===== src/rtl/debounce_scheduler.sv =====
// rtl/debounce_scheduler.sv - shared-timer debouncer for N_CH noisy inputs
// One hold counter is granted round-robin to channels whose synchronised input differs from the stable value.
module debounce_scheduler #(
  parameter int N_CH        = 4,
  parameter int CH_W        = 2,
  parameter int CNT_W       = 20,
  parameter int HOLD_CYCLES = 1048575
) (
  input  logic            clk,
  input  logic            reset,
  input  logic [N_CH-1:0] noisy,
  input  logic            enable,
  output logic [N_CH-1:0] debounced,
  output logic            change_pulse,
  output logic [CH_W-1:0] change_ch,
  output logic            busy,
  output logic [CH_W-1:0] active_ch
);

  typedef enum logic {IDLE, COUNT} state_t;

  localparam logic [CNT_W-1:0] CNT_LAST = CNT_W'(HOLD_CYCLES - 1);
  localparam logic [CH_W-1:0]  CH_LAST  = CH_W'(N_CH - 1);

  state_t          state, state_nxt;
  logic [N_CH-1:0] sync1, sync2, req, debounced_nxt;
  logic [CNT_W-1:0] cnt, cnt_nxt;
  logic [CH_W-1:0] ptr, ptr_nxt, grant_ch, active_ch_nxt, change_ch_nxt, after_active;
  logic            grant_found, busy_nxt, pulse_nxt;

  function automatic logic [CH_W-1:0] rr_idx(input logic [CH_W-1:0] base, input int off);
    int s;
    s = int'(base) + off;
    if (s >= N_CH) s = s - N_CH;
    return CH_W'(s);
  endfunction

  assign req          = sync2 ^ debounced;
  assign after_active = (active_ch == CH_LAST) ? '0 : active_ch + 1'b1;

  // First requesting channel at or after ptr, wrapping modulo N_CH.
  always_comb begin
    grant_found = 1'b0;
    grant_ch    = '0;
    for (int i = 0; i < N_CH; i++) begin
      if (!grant_found && req[rr_idx(ptr, i)]) begin
        grant_found = 1'b1;
        grant_ch    = rr_idx(ptr, i);
      end
    end
  end

  always_comb begin
    state_nxt     = state;
    cnt_nxt       = cnt;
    ptr_nxt       = ptr;
    active_ch_nxt = active_ch;
    busy_nxt      = busy;
    pulse_nxt     = 1'b0;
    change_ch_nxt = change_ch;
    debounced_nxt = debounced;
    case (state)
      IDLE: begin
        if (enable && grant_found) begin
          state_nxt     = COUNT;
          active_ch_nxt = grant_ch;
          cnt_nxt       = '0;
          busy_nxt      = 1'b1;
        end
      end
      COUNT: begin
        if (!enable) begin
          state_nxt = IDLE;
          busy_nxt  = 1'b0;
          cnt_nxt   = '0;
        end else if (sync2[active_ch] == debounced[active_ch]) begin
          state_nxt = IDLE;
          busy_nxt  = 1'b0;
          cnt_nxt   = '0;
          ptr_nxt   = after_active;
        end else if (cnt == CNT_LAST) begin
          debounced_nxt[active_ch] = sync2[active_ch];
          pulse_nxt     = 1'b1;
          change_ch_nxt = active_ch;
          state_nxt     = IDLE;
          busy_nxt      = 1'b0;
          cnt_nxt       = '0;
          ptr_nxt       = after_active;
        end else begin
          cnt_nxt = cnt + 1'b1;
        end
      end
      default: state_nxt = IDLE;
    endcase
  end

  always_ff @(posedge clk) begin
    if (!reset) begin
      state        <= IDLE;
      sync1        <= '0;
      sync2        <= '0;
      cnt          <= '0;
      ptr          <= '0;
      active_ch    <= '0;
      busy         <= 1'b0;
      change_pulse <= 1'b0;
      change_ch    <= '0;
      debounced    <= '0;
    end else begin
      state        <= state_nxt;
      sync1        <= noisy;
      sync2        <= sync1;
      cnt          <= cnt_nxt;
      ptr          <= ptr_nxt;
      active_ch    <= active_ch_nxt;
      busy         <= busy_nxt;
      change_pulse <= pulse_nxt;
      change_ch    <= change_ch_nxt;
      debounced    <= debounced_nxt;
    end
  end

endmodule


===== config.mk =====
export PLATFORM = asap7
export DESIGN_NAME = debounce_scheduler
export DESIGN_NICKNAME = d
export VERILOG_FILES = /design/src/rtl/debounce_scheduler.sv
export SDC_FILE = /design/constraint.sdc
export NUM_CORES = 1
export LEC_CHECK = 0
export ABC_AREA = 1
export BUFFER_PORTS_ARGS = -buffer_cell BUFx3_ASAP7_75t_R
export CAP_MARGIN = 15
export CORE_MARGIN = 3
export CORE_UTILIZATION = 55
export CORNER = TC
export CTS_CLUSTER_SIZE = 28
export DETAILED_ROUTE_END_ITERATION = 10
export PLACE_DENSITY = 0.75
export SYNTH_ARGS = -nofsm -noshare
export SYNTH_HDL_FRONTEND = slang
export SYNTH_SLANG_ARGS = --single-unit

===== constraint.sdc =====
# times in ps, capacitances in fF
create_clock -name clk -period 650 [get_ports clk]
set_input_delay 32.5 -clock clk [delete_from_list [all_inputs] [get_ports clk]]
set_output_delay 32.5 -clock clk [all_outputs]
set_load 10 [all_outputs]

==> metrics.md, run 1 <==
| Metric | Value |
|---|---|
| Fillers | `approximately 420` |
| Max_cap viols | `0` |
| Top FF cell, synth | `DFFHQNx1` |
| Post-layout util | `0.624` |
| TNS Setup | `0 ps` |
| Hold Slack | `14.1 ps` |
| Outcome | `finished, final reports clean` |
| Number of DRC markers in iteration 0 | `51` |
| Synth top area cells | `DFFHQNx1 28%, NAND2x1 14%, NOR2x1 12%` |
| Synth Warn # | `1` |
| Clock latency on the worst-skew pair | `approximately 57 ps` |
| GR Util M3 | `0.0717` |
| First-pass GRT wire length | `~1.2 mm` |
| Residual DRC | `0` |
| VDD IR max | `987 uV` |
| Design Power | `between 0.0001 and 0.00015 W` |
| CTS Root Cell | `BUFx2` |
| Num CTS Buffers | `5` |
| Die X-Extent | `14.8 um` |
| Num rows | `31` |
| Core area | `73.2 um^2` |
| Top cell type's share of synthesized area | `0.280` |
| Crit-path slowest cell | `DFFHQNx1` |
| Fin crit share | `0.569` |
| Crit path cell chain | `INVx5, NOR2x1, AOI22x1, NAND2x1, NOR2x1, OAI21x1, NOR2x2, OAI21x1, AOI21x1` |
| Cell leakage power | `39.8 nW` |
| CTS tree | `done` |
| M2 Use GR | `0.102` |
| HP Class | `in -> reg` |
| DRT Pass-1 Iters | `4` |
| Clk slew on worst S/H paths | `a little over 40 ps` |
| Footprint of the multi-input gates | `26.8 um^2` |
| Wire per inst | `1.59 um` |
| Port-buffer cells | `16` |
| Register area share after synthesis | `0.280` |
| Fin crit period | `370 ps` |
| Syn Area/Cell | `0.119 um^2` |
| Setup Skew | `7.08 ps` |
| Area grow syn2layout | `6.96%` |
| Vias per inst | `6.24` |
| Largest family of logic cells by synthesized area | `simple AND/OR/NAND/NOR gates` |
| Commonest non-fill, non-tap cell in the layout | `NAND2x1` |
| Post-CTS Setup Bufs | `0` |
| Worst setup startpoint | `active_ch[0]$_SDFFE_PN0P_` |
| FF/Latch Area | `12.0 um^2` |
| Crit Path Category | `reg -> reg` |
| RSZ-0062 raised after global routing | `no` |
| Post-Syn Nets | `between 300 and 400` |
| RR Startpoint | `active_ch[0]$_SDFFE_PN0P_` |
| Compound-Gate Fraction of Synth Area | `0.186` |
| Die Area | `approximately 220 um^2` |
| Worst Path Required | `688 ps` |
| Crit path max fanout | `22` |
| Busiest grt layer | `M2` |
| Clock sink total | `between 40 and 50` |
| Largest net degree at the start of global routing | `33` |
| Synthesized-area fraction occupied by adder cells | `0` |
| FF+latch count, synth | `41` |
| Buf/Inv on CP | `1` |
| # IOs | `17` |
| Worst EP arrival | `407 ps` |
| Final setup fails | `0` |
| Simple-Gate Fraction of Synth Area | `0.358` |
| Post-synth cell types | `27` |
| Hpwl dp | `538 um` |
| Total global routing overflow | `0` |
| XOR/XNOR share of the synthesized area | `0.0826` |
| Fraction of layout cells with a size suffix above 1 | `0.210` |
| Mapped Cells | `360` |
| Synth async-reset ratio | `0` |
| Synth Cell Area | `42.7 um^2` |
| Placed Area | `44.2 um^2` |
| N_diodes | `0` |
| Post-Route WL | `roughly 700 um` |
| Least-Margin Pin Slew | `202 ps` |
| Pins over their slew limit | `0` |
| Most frequent cells in the layout | `69 x NAND2x1, 57 x NOR2x1, 44 x INVx1` |
| Crit. End Element | `register` |
| Slowest cell delay on critical path | `94 ps` |
| Total Nets Final | `387` |
| Final ANT Viol Nets | `0` |
| Cell area after layout | `45.7 um^2` |
| Routed vias | `2,765` |
| Pwr per Cell Area | `3270 nW/um^2` |
| CP startpoint kind | `register` |
| CP top delay family | `simple AND/OR/NAND/NOR gates` |
| Initial core utilization | `0.584` |
| Final Wtd Congestion | `0.542` |
| Slew margin rel. | `0.369` |
| Peak Freq | `2710 MHz` |
| Chip height | `14.8 um` |
| CTS HTree Levels | `2` |
| Endpoints failing hold | `0` |
| GRT Util Overall | `0.0408` |
| Clk buf depth | `2` |
| Vias in the first global route | `2,550` |
| Hold Startpoint | `reset` |
| Post-synth top area cell | `DFFHQNx1` |
| GR Layer Usage M4 | `0.0153` |
-- cell type report --
type | count | area share
multi-input cells | 259 | 0.586
flip-flops and latches | 41 | 0.262
inverters | 48 | 0.0498
repair buffers | 25 | 0.0450
well taps | 62 | 0.0396
clock buffers | 8 | 0.0185
-- per-layer routing --
metal	vias to the layer above	routed length, um
M7	-	0
M6	0	0
M5	0	15
M4	15	49
M3	93	311
M2	1492	328
M1	1165	-
-- cells in the mapped netlist, drive strengths merged, types with 3 or more instances --
cell,n
OR3,5
AND2,13
NAND2,70
OAI21,18
OA21,3
NOR2,59
AND4,4
AND3,8
AOI22,3
BUF,12
INV,48
OR4,5
DFFHQN,41
XNOR2,3
NAND3,3
AOI21,41
XOR2,19
-- cells by family after synthesis --
| logic type | count (synthesis) |
|---|---|
| simple gates | 169 |
| flops | 41 |
| buf+inv | 60 |
| xor+xnor | 22 |
| compound gates | 68 |
-- registers in the layout, summed over array words and instances (netlist names) --
signal        cells
busy              1
sync2             4
ptr               2
debounced         4
cnt              20
active_ch         2
state             1
change_pulse      1
sync1             4
change_ch         2
-- worst paths after layout --
path | depth (start not counted) | slack [ps] | to
hold / removal | 4 | 14 | active_ch[1]$_SDFFE_PN0P_
setup reg to reg | 9 | 280 | cnt[5]$_SDFFE_PN0P_
hold reg to reg | 1 | 45 | sync2[0]$_SDFF_PN0_
setup / recovery | 9 | 280 | cnt[5]$_SDFFE_PN0P_
-- what timing repair did --
item / 4_1_cts / 5_1_grt
endpoints found under the hold margin: 9 / 4
hold buffers: 5 / 4
resized for setup: 0 / 0
-- per-stage QoR --
step | std cells | worst slack [ps]
global placement | 426 | 293
CTS | 439 | 281
finish | 443 | 280
global route | 443 | 261
detailed placement | 426 | 292
floorplan | 360 | 334
-- power breakdown --
part | switching (W) | internal, W | leakage, nW
Clock | 0.0000252 | 0.0000222 | 1.02
Sequential | 0.00000231 | 0.0000756 | 9.04
Combinational | 0.0000163 | 0.00000781 | 29.8
-- worst reg2reg max path, delay by kind of cell (launching register included) --
family | cells | stage delay, ps
AOI/OAI and AO/OA | 4 | 95
and+or+nand+nor | 4 | 136
buffers and inverters | 1 | 27
DFF | 1 | 94
No activity file was read; power rests on OpenSTA's default activity.
==> run 2: changes to the inputs <==
clock period = 340 ps   (was 650 ps; I/O delays follow)
==> run 2 against run 1 <==
First-iteration DRC count down 29%; die area unchanged; via count up 1.5%; utilization up 1.1 points; non-clock buffer count up 11; critical endpoint is now cnt[11]$_SDFFE_PN0P_; largest power group unchanged.
==> metrics.md, run 2 (synthesized netlist as in run 1, its figures left out) <==
| Metric | Value |
|---|---|
| Area grow syn2layout | `8.90%` |
| Chip height | `between 10 and 15 um` |
| Wire per inst | `1.63 um` |
| Number of DRC markers in iteration 0 | `36` |
| Clock latency on the worst-skew pair | `~55 ps` |
| Cell leakage power | `roughly 41 nW` |
| Residual DRC | `0` |
| Internal reg-to-reg setup slack | `12 ps` |
| Register bank with the most flops | `cnt` |
| Hold Startpoint | `reset` |
| Worst R2R End | `cnt[11]$_SDFFE_PN0P_` |
| Crit path cell chain | `INVx5, NOR2x1, AOI22x1, NAND2x1, NOR2x1, OAI21x1, NOR2x2, BUFx6f, OAI21x1, AOI21x1` |
| Die X-Extent | `14.8 um` |
| Final Wtd Congestion | `0.549` |
| Slowest cell delay on critical path | `91 ps` |
| N_diodes | `0` |
| CTS HTree Levels | `2` |
| Post-layout util | `0.636` |
| Footprint of the multi-input gates | `approximately 27 um^2` |
| Fraction of layout cells with a size suffix above 1 | `0.235` |
| Net switching fraction of the power | `0.310` |
| Crit Path Category | `reg -> reg` |
| Worst EP arrival | `about 370 ps` |
| Hold Slack | `1.66 ps` |
| CTS Root Cell | `BUFx2` |
| Clock power frac | `0.286` |
| Setup Skew | `roughly 5.5 ps` |
| Hpwl dp | `approximately 570 um` |
| HP Class | `in -> reg` |
| CTS tree | `done` |
| CP startpoint kind | `register` |
| Fin crit share | `0.966` |
| Post-CTS Setup Bufs | `0` |
| Commonest non-fill, non-tap cell in the layout | `NAND2x1` |
| Num CTS Buffers | `5` |
| # IOs | `17` |
| Initial core utilization | `0.584` |
| Final setup fails | `0` |
| Vias in the first global route | `2,653` |
| Fin crit period | `328 ps` |
| Hold Path Sink | `change_ch[0]$_SDFFE_PN0P_` |
| Switch Pwr | `0.0000856 W` |
| Vias per inst | `6.18` |
| DRT Pass-1 Iters | `4` |
| Clk slew on worst S/H paths | `40 ps` |
| Core area | `73.2 um^2` |
| Cell area after layout | `46.5 um^2` |
| Max FFs per register | `20` |
| Clock sink total | `41` |
| Peak Freq | `3040 MHz` |
| TNS Setup | `0 ps` |
| Fillers | `437` |
| Clk buf depth | `2` |
| CP top delay family | `flip-flops` |
| Final ANT Viol Nets | `0` |
| Crit. End Element | `register` |
| Largest net degree at the start of global routing | `33` |
| First-pass GRT wire length | `1.22 mm` |
| Crit-path slowest cell | `DFFHQNx2` |
| Pins over their slew limit | `0` |
| Least-Margin Pin Slew | `201 ps` |
| Buf/Inv on CP | `2` |
| Endpoints failing hold | `0` |
| RSZ-0062 raised after global routing | `no` |
| Combinational Power Share | `0.176` |
| Slew margin rel. | `0.372` |
| Most frequent cells in the layout | `69 x NAND2x1, 57 x NOR2x1, 44 x INVx1` |
| Outcome | `finished, final reports clean` |
| CP Depth | `10` |
| Hold path depth | `3` |
| Non-filler cells, final | `454` |
| Pwr per Cell Area | `5940 nW/um^2` |
| Die Area | `between 200 and 250 um^2` |
| Crit path max fanout | `15` |
| R2r worst-path depth | `10` |
| Placed Area | `44.8 um^2` |
| Port-buffer cells | `16` |
| Num rows | `31` |
| Post-Route WL | `738 um` |
| FF/Latch Area | `12.0 um^2` |
| Sequential group share of total power | `0.538` |
| Pint | `0.000191 W` |
| VDD IR max | `2000 uV` |
| RR Startpoint | `active_ch[0]$_SDFFE_PN0P_` |
| Routed vias | `~2,800` |
| Max_cap viols | `0` |
| Total Nets Final | `398` |
| Placed cell count | `432` |
| Total global routing overflow | `0` |
| Worst Path Required | `379 ps` |
| GRT Util Overall | `0.0423` |
==> run 2: cell types whose count changed in the layout (fill, tap and decap cells not counted) <==
cell / delta
DFFHQNx2: +1
INVx3: +2
DFFHQNx1: -1
BUFx10: -1
BUFx2: +4
BUFx6f: +1
BUFx3: +5
==> run 2: how the worst max path moves through the flow <==
stage / start / to
4_1_cts: active_ch[0]$_SDFFE_PN0P_ / cnt[11]$_SDFFE_PN0P_
3_5_place_dp: active_ch[0]$_SDFFE_PN0P_ / cnt[11]$_SDFFE_PN0P_
5_1_grt: active_ch[1]$_SDFFE_PN0P_ / cnt[11]$_SDFFE_PN0P_
3_3_place_gp: active_ch[0]$_SDFFE_PN0P_ / cnt[11]$_SDFFE_PN0P_
6_report: active_ch[0]$_SDFFE_PN0P_ / cnt[11]$_SDFFE_PN0P_
2_1_floorplan: debounced[2]$_SDFFE_PN0P_ / busy$_SDFFE_PN0P_
==> run 2: layout make-up <==
| cell class | count | share of cell area |
|---|---|---|
| inverters | 48 | 0.0489 |
| multi-input cells | 259 | 0.575 |
| repair buffers | 36 | 0.0645 |
| flip-flops and latches | 41 | 0.257 |
| clock buffers | 6 | 0.0122 |
| well taps | 62 | 0.0388 |
| clock inverters | 2 | 0.00313 |
==> run 2: power groups by stage <==
stage,clock network (W),registers (W),logic [W]
final,0.0000791,0.000149,0.0000486
after global routing,0.0000843,0.000149,0.0000514
after CTS,0.0000804,0.000149,0.0000489
after detailed placement,0,0.000155,0.0000462
after global placement,0,0.000155,0.0000458
after floorplan,0,0.000153,0.0000466
==> run 2: through the flow <==
| step | setup WS (ps) | power (W) |
|---|---|---|
| 3_3_place_gp | 25.9 | 0.000201 |
| 5_1_grt | 0.353 | 0.000284 |
| 2_1_floorplan | 24.2 | 0.000199 |
| 4_1_cts | 8.75 | 0.000278 |
| 3_5_place_dp | 21.2 | 0.000201 |
| 6_report | 11.6 | 0.000276 |
==> run 2: worst min-delay path, stage by stage <==
cell and delay [ps]:
BUFx2 15, BUFx3 25, OA21x2 20
==> run 2: repair_timing <==
action / in CTS / in global routing
gates resized for setup: 0 / 1
hold endpoints to repair: 9 / 0
hold buffers: 14 / 0
setup endpoints to repair: 0 / 13
==> run 2: layer usage <==
layer  vias up  global-route usage  routed length [um]
M7           -                   0                   0
M6           0                   0                   0
M5           0             0.00684                  10
M4          11              0.0147                  55
M3         108              0.0843                 354
M2        1500              0.0976                 318
M1        1187                   -                   -
==> run 3: changes to the inputs <==
CORE_UTILIZATION = 56   (was 55)
PLACE_DENSITY = 0.76   (was 0.75)
==> run 3 against run 2 <==
Worst setup slack better by 6.8 ps; count of clock-buffer cells in the layout up 1; critical path depth up 2; non-clock buffer count increased by 1; hold slack worse by 0.075 ps; routed wire length shrank 4.2%; critical endpoint is now busy$_SDFFE_PN0P_; largest cell class unchanged.
==> metrics.md, run 3 (synthesized netlist as in run 1, its figures left out) <==
| Metric | Value |
|---|---|
| Outcome | `finished, final reports clean` |
| Worst Path Required | `377 ps` |
| Vias per inst | `6.07` |
| Residual DRC | `0` |
| Wire per inst | `1.56 um` |
| Hpwl dp | `between 500 and 600 um` |
| Net switching fraction of the power | `0.306` |
| Core area | `72.8 um^2` |
| Final ANT Viol Nets | `0` |
| Most frequent CP cell | `OAI21x1` |
| Clock latency on the worst-skew pair | `~54 ps` |
| Num rows | `31` |
| GRT Util Overall | `0.0412` |
| Design Power | `about 0.00027 W` |
| Internal reg-to-reg setup slack | `~18 ps` |
| Crit path max fanout | `9` |
| N_diodes | `0` |
| CTS Root Cell | `BUFx2` |
| RSZ-0062 raised after global routing | `no` |
| CP startpoint kind | `register` |
| VDD IR max | `1770 uV` |
| Non-filler cells, final | `roughly 450` |
| Slowest cell delay on critical path | `56 ps` |
| Pint | `0.000185 W` |
| Clock power frac | `0.257` |
| Port-buffer cells | `16` |
| Endpoints failing hold | `0` |
| Crit-path slowest cell | `DFFHQNx1` |
| Switch Pwr | `0.0000814 W` |
| Final Wtd Congestion | `0.542` |
| Peak Freq | `3110 MHz` |
| Fin crit share | `0.946` |
| DRT Pass-1 Iters | `4` |
| Register bank with the most flops | `cnt` |
| Max FFs per register | `20` |
| Die Area | `217 um^2` |
| Post-Route WL | `707 um` |
| Chip height | `between 10 and 15 um` |
| Area grow syn2layout | `9.04%` |
| Worst EP arrival | `359 ps` |
| Crit. End Element | `register` |
| Slew margin rel. | `0.349` |
| # IOs | `17` |
| Cell leakage power | `41.7 nW` |
| Initial core utilization | `0.587` |
| Pwr per Cell Area | `5710 nW/um^2` |
| HP Class | `in -> reg` |
| Fin crit period | `around 320 ps` |
| Most frequent cells in the layout | `68 x NAND2x1, 57 x NOR2x1, 44 x INVx1` |
| Clk buf depth | `2` |
| CTS HTree Levels | `2` |
| Total Nets Final | `399` |
| TNS Setup | `0 ps` |
| Fraction of layout cells with a size suffix above 1 | `0.237` |
| Combinational Power Share | `0.189` |
| Clock sink total | `41` |
| Final setup fails | `0` |
| Number of DRC markers in iteration 0 | `31` |
| Crit Path Category | `reg -> reg` |
| Clk slew on worst S/H paths | `37 ps` |
| Routed vias | `2,754` |
| Total global routing overflow | `0` |
| Placed cell count | `433` |
| First-pass GRT wire length | `1.19 mm` |
| Largest net degree at the start of global routing | `33` |
| Least-Margin Pin Slew | `between 200 and 250 ps` |
| CTS tree | `done` |
| Num CTS Buffers | `5` |
| Setup Skew | `5.25 ps` |
| Max_cap viols | `0` |
| Vias in the first global route | `approximately 2,600` |
| Die X-Extent | `14.7 um` |
| Commonest non-fill, non-tap cell in the layout | `NAND2x1` |
| Crit path cell chain | `BUFx3, INVx5, NOR2x1, OAI21x1, NAND2x1, INVx1, NOR2x1, OAI21x1, NOR2x2, BUFx6f, OAI21x1, AOI21x1` |
| Pins over their slew limit | `0` |
| Sequential group share of total power | `0.554` |
-- run 3: area by class of cell --
class	count	area, um^2
multi-input cells	259	26.8
fillers	428	26.2
flip-flops and latches	41	12.0
repair buffers	37	3.16
inverters	48	2.27
well taps	62	1.81
clock buffers	7	0.554
-- run 3: critical path: cells and delay by family, from the launching register on --
family                 cells  cell delay, ps
buffers and inverters      4             101
AO/OA/AOI/OAI              4              56
AND/OR/NAND/NOR            4              87
flip-flops                 1              56
-- run 3: worst paths after layout --
check,from,endpoint,cells after the start
worst max-delay path,active_ch[0]$_SDFFE_PN0P_,busy$_SDFFE_PN0P_,12
worst min-delay path,reset,active_ch[1]$_SDFFE_PN0P_,4
worst min register to register,sync1[0]$_SDFF_PN0_,sync2[0]$_SDFF_PN0_,1
worst max register to register,active_ch[0]$_SDFFE_PN0P_,busy$_SDFFE_PN0P_,12
-- run 3: stage by stage --
step	instance area, um^2	setup slack (ps)	hold WS [ps]	utilization
after floorplan	42.7	24.2	23.0	-
after global placement	44.9	27.4	38.5	0.618
after detailed placement	44.9	23.7	38.7	0.618
after CTS	46.4	10.5	0.680	0.638
after global routing	46.6	0.397	0.425	0.640
final	46.6	18.4	1.59	0.640
-- run 3: power by group through the flow --
| stage | combinational, W | sequential, W | clock [W] |
|---|---|---|---|
| 4_1_cts | 0.0000499 | 0.000147 | 0.0000693 |
| 6_report | 0.0000502 | 0.000148 | 0.0000685 |
| 3_5_place_dp | 0.0000474 | 0.000154 | 0 |
| 3_3_place_gp | 0.0000472 | 0.000154 | 0 |
| 2_1_floorplan | 0.0000466 | 0.000153 | 0 |
| 5_1_grt | 0.0000531 | 0.000148 | 0.0000731 |
-- run 3: what timing repair did --
item                                    in CTS  in global routing
endpoints found under the setup margin       0                 13
hold endpoints to repair                     9                  0
setup buffers                                0                  1
hold buffers                                13                  0
resized for setup                            0                  2
-- run 3: routing by layer --
layer	up-vias	wire length, um	global-route usage
M5	0	8	0.00597
M1	1188	-	-
M7	-	0	0
M6	0	0	0
M3	90	331	0.0776
M2	1467	320	0.101
M4	9	47	0.0149
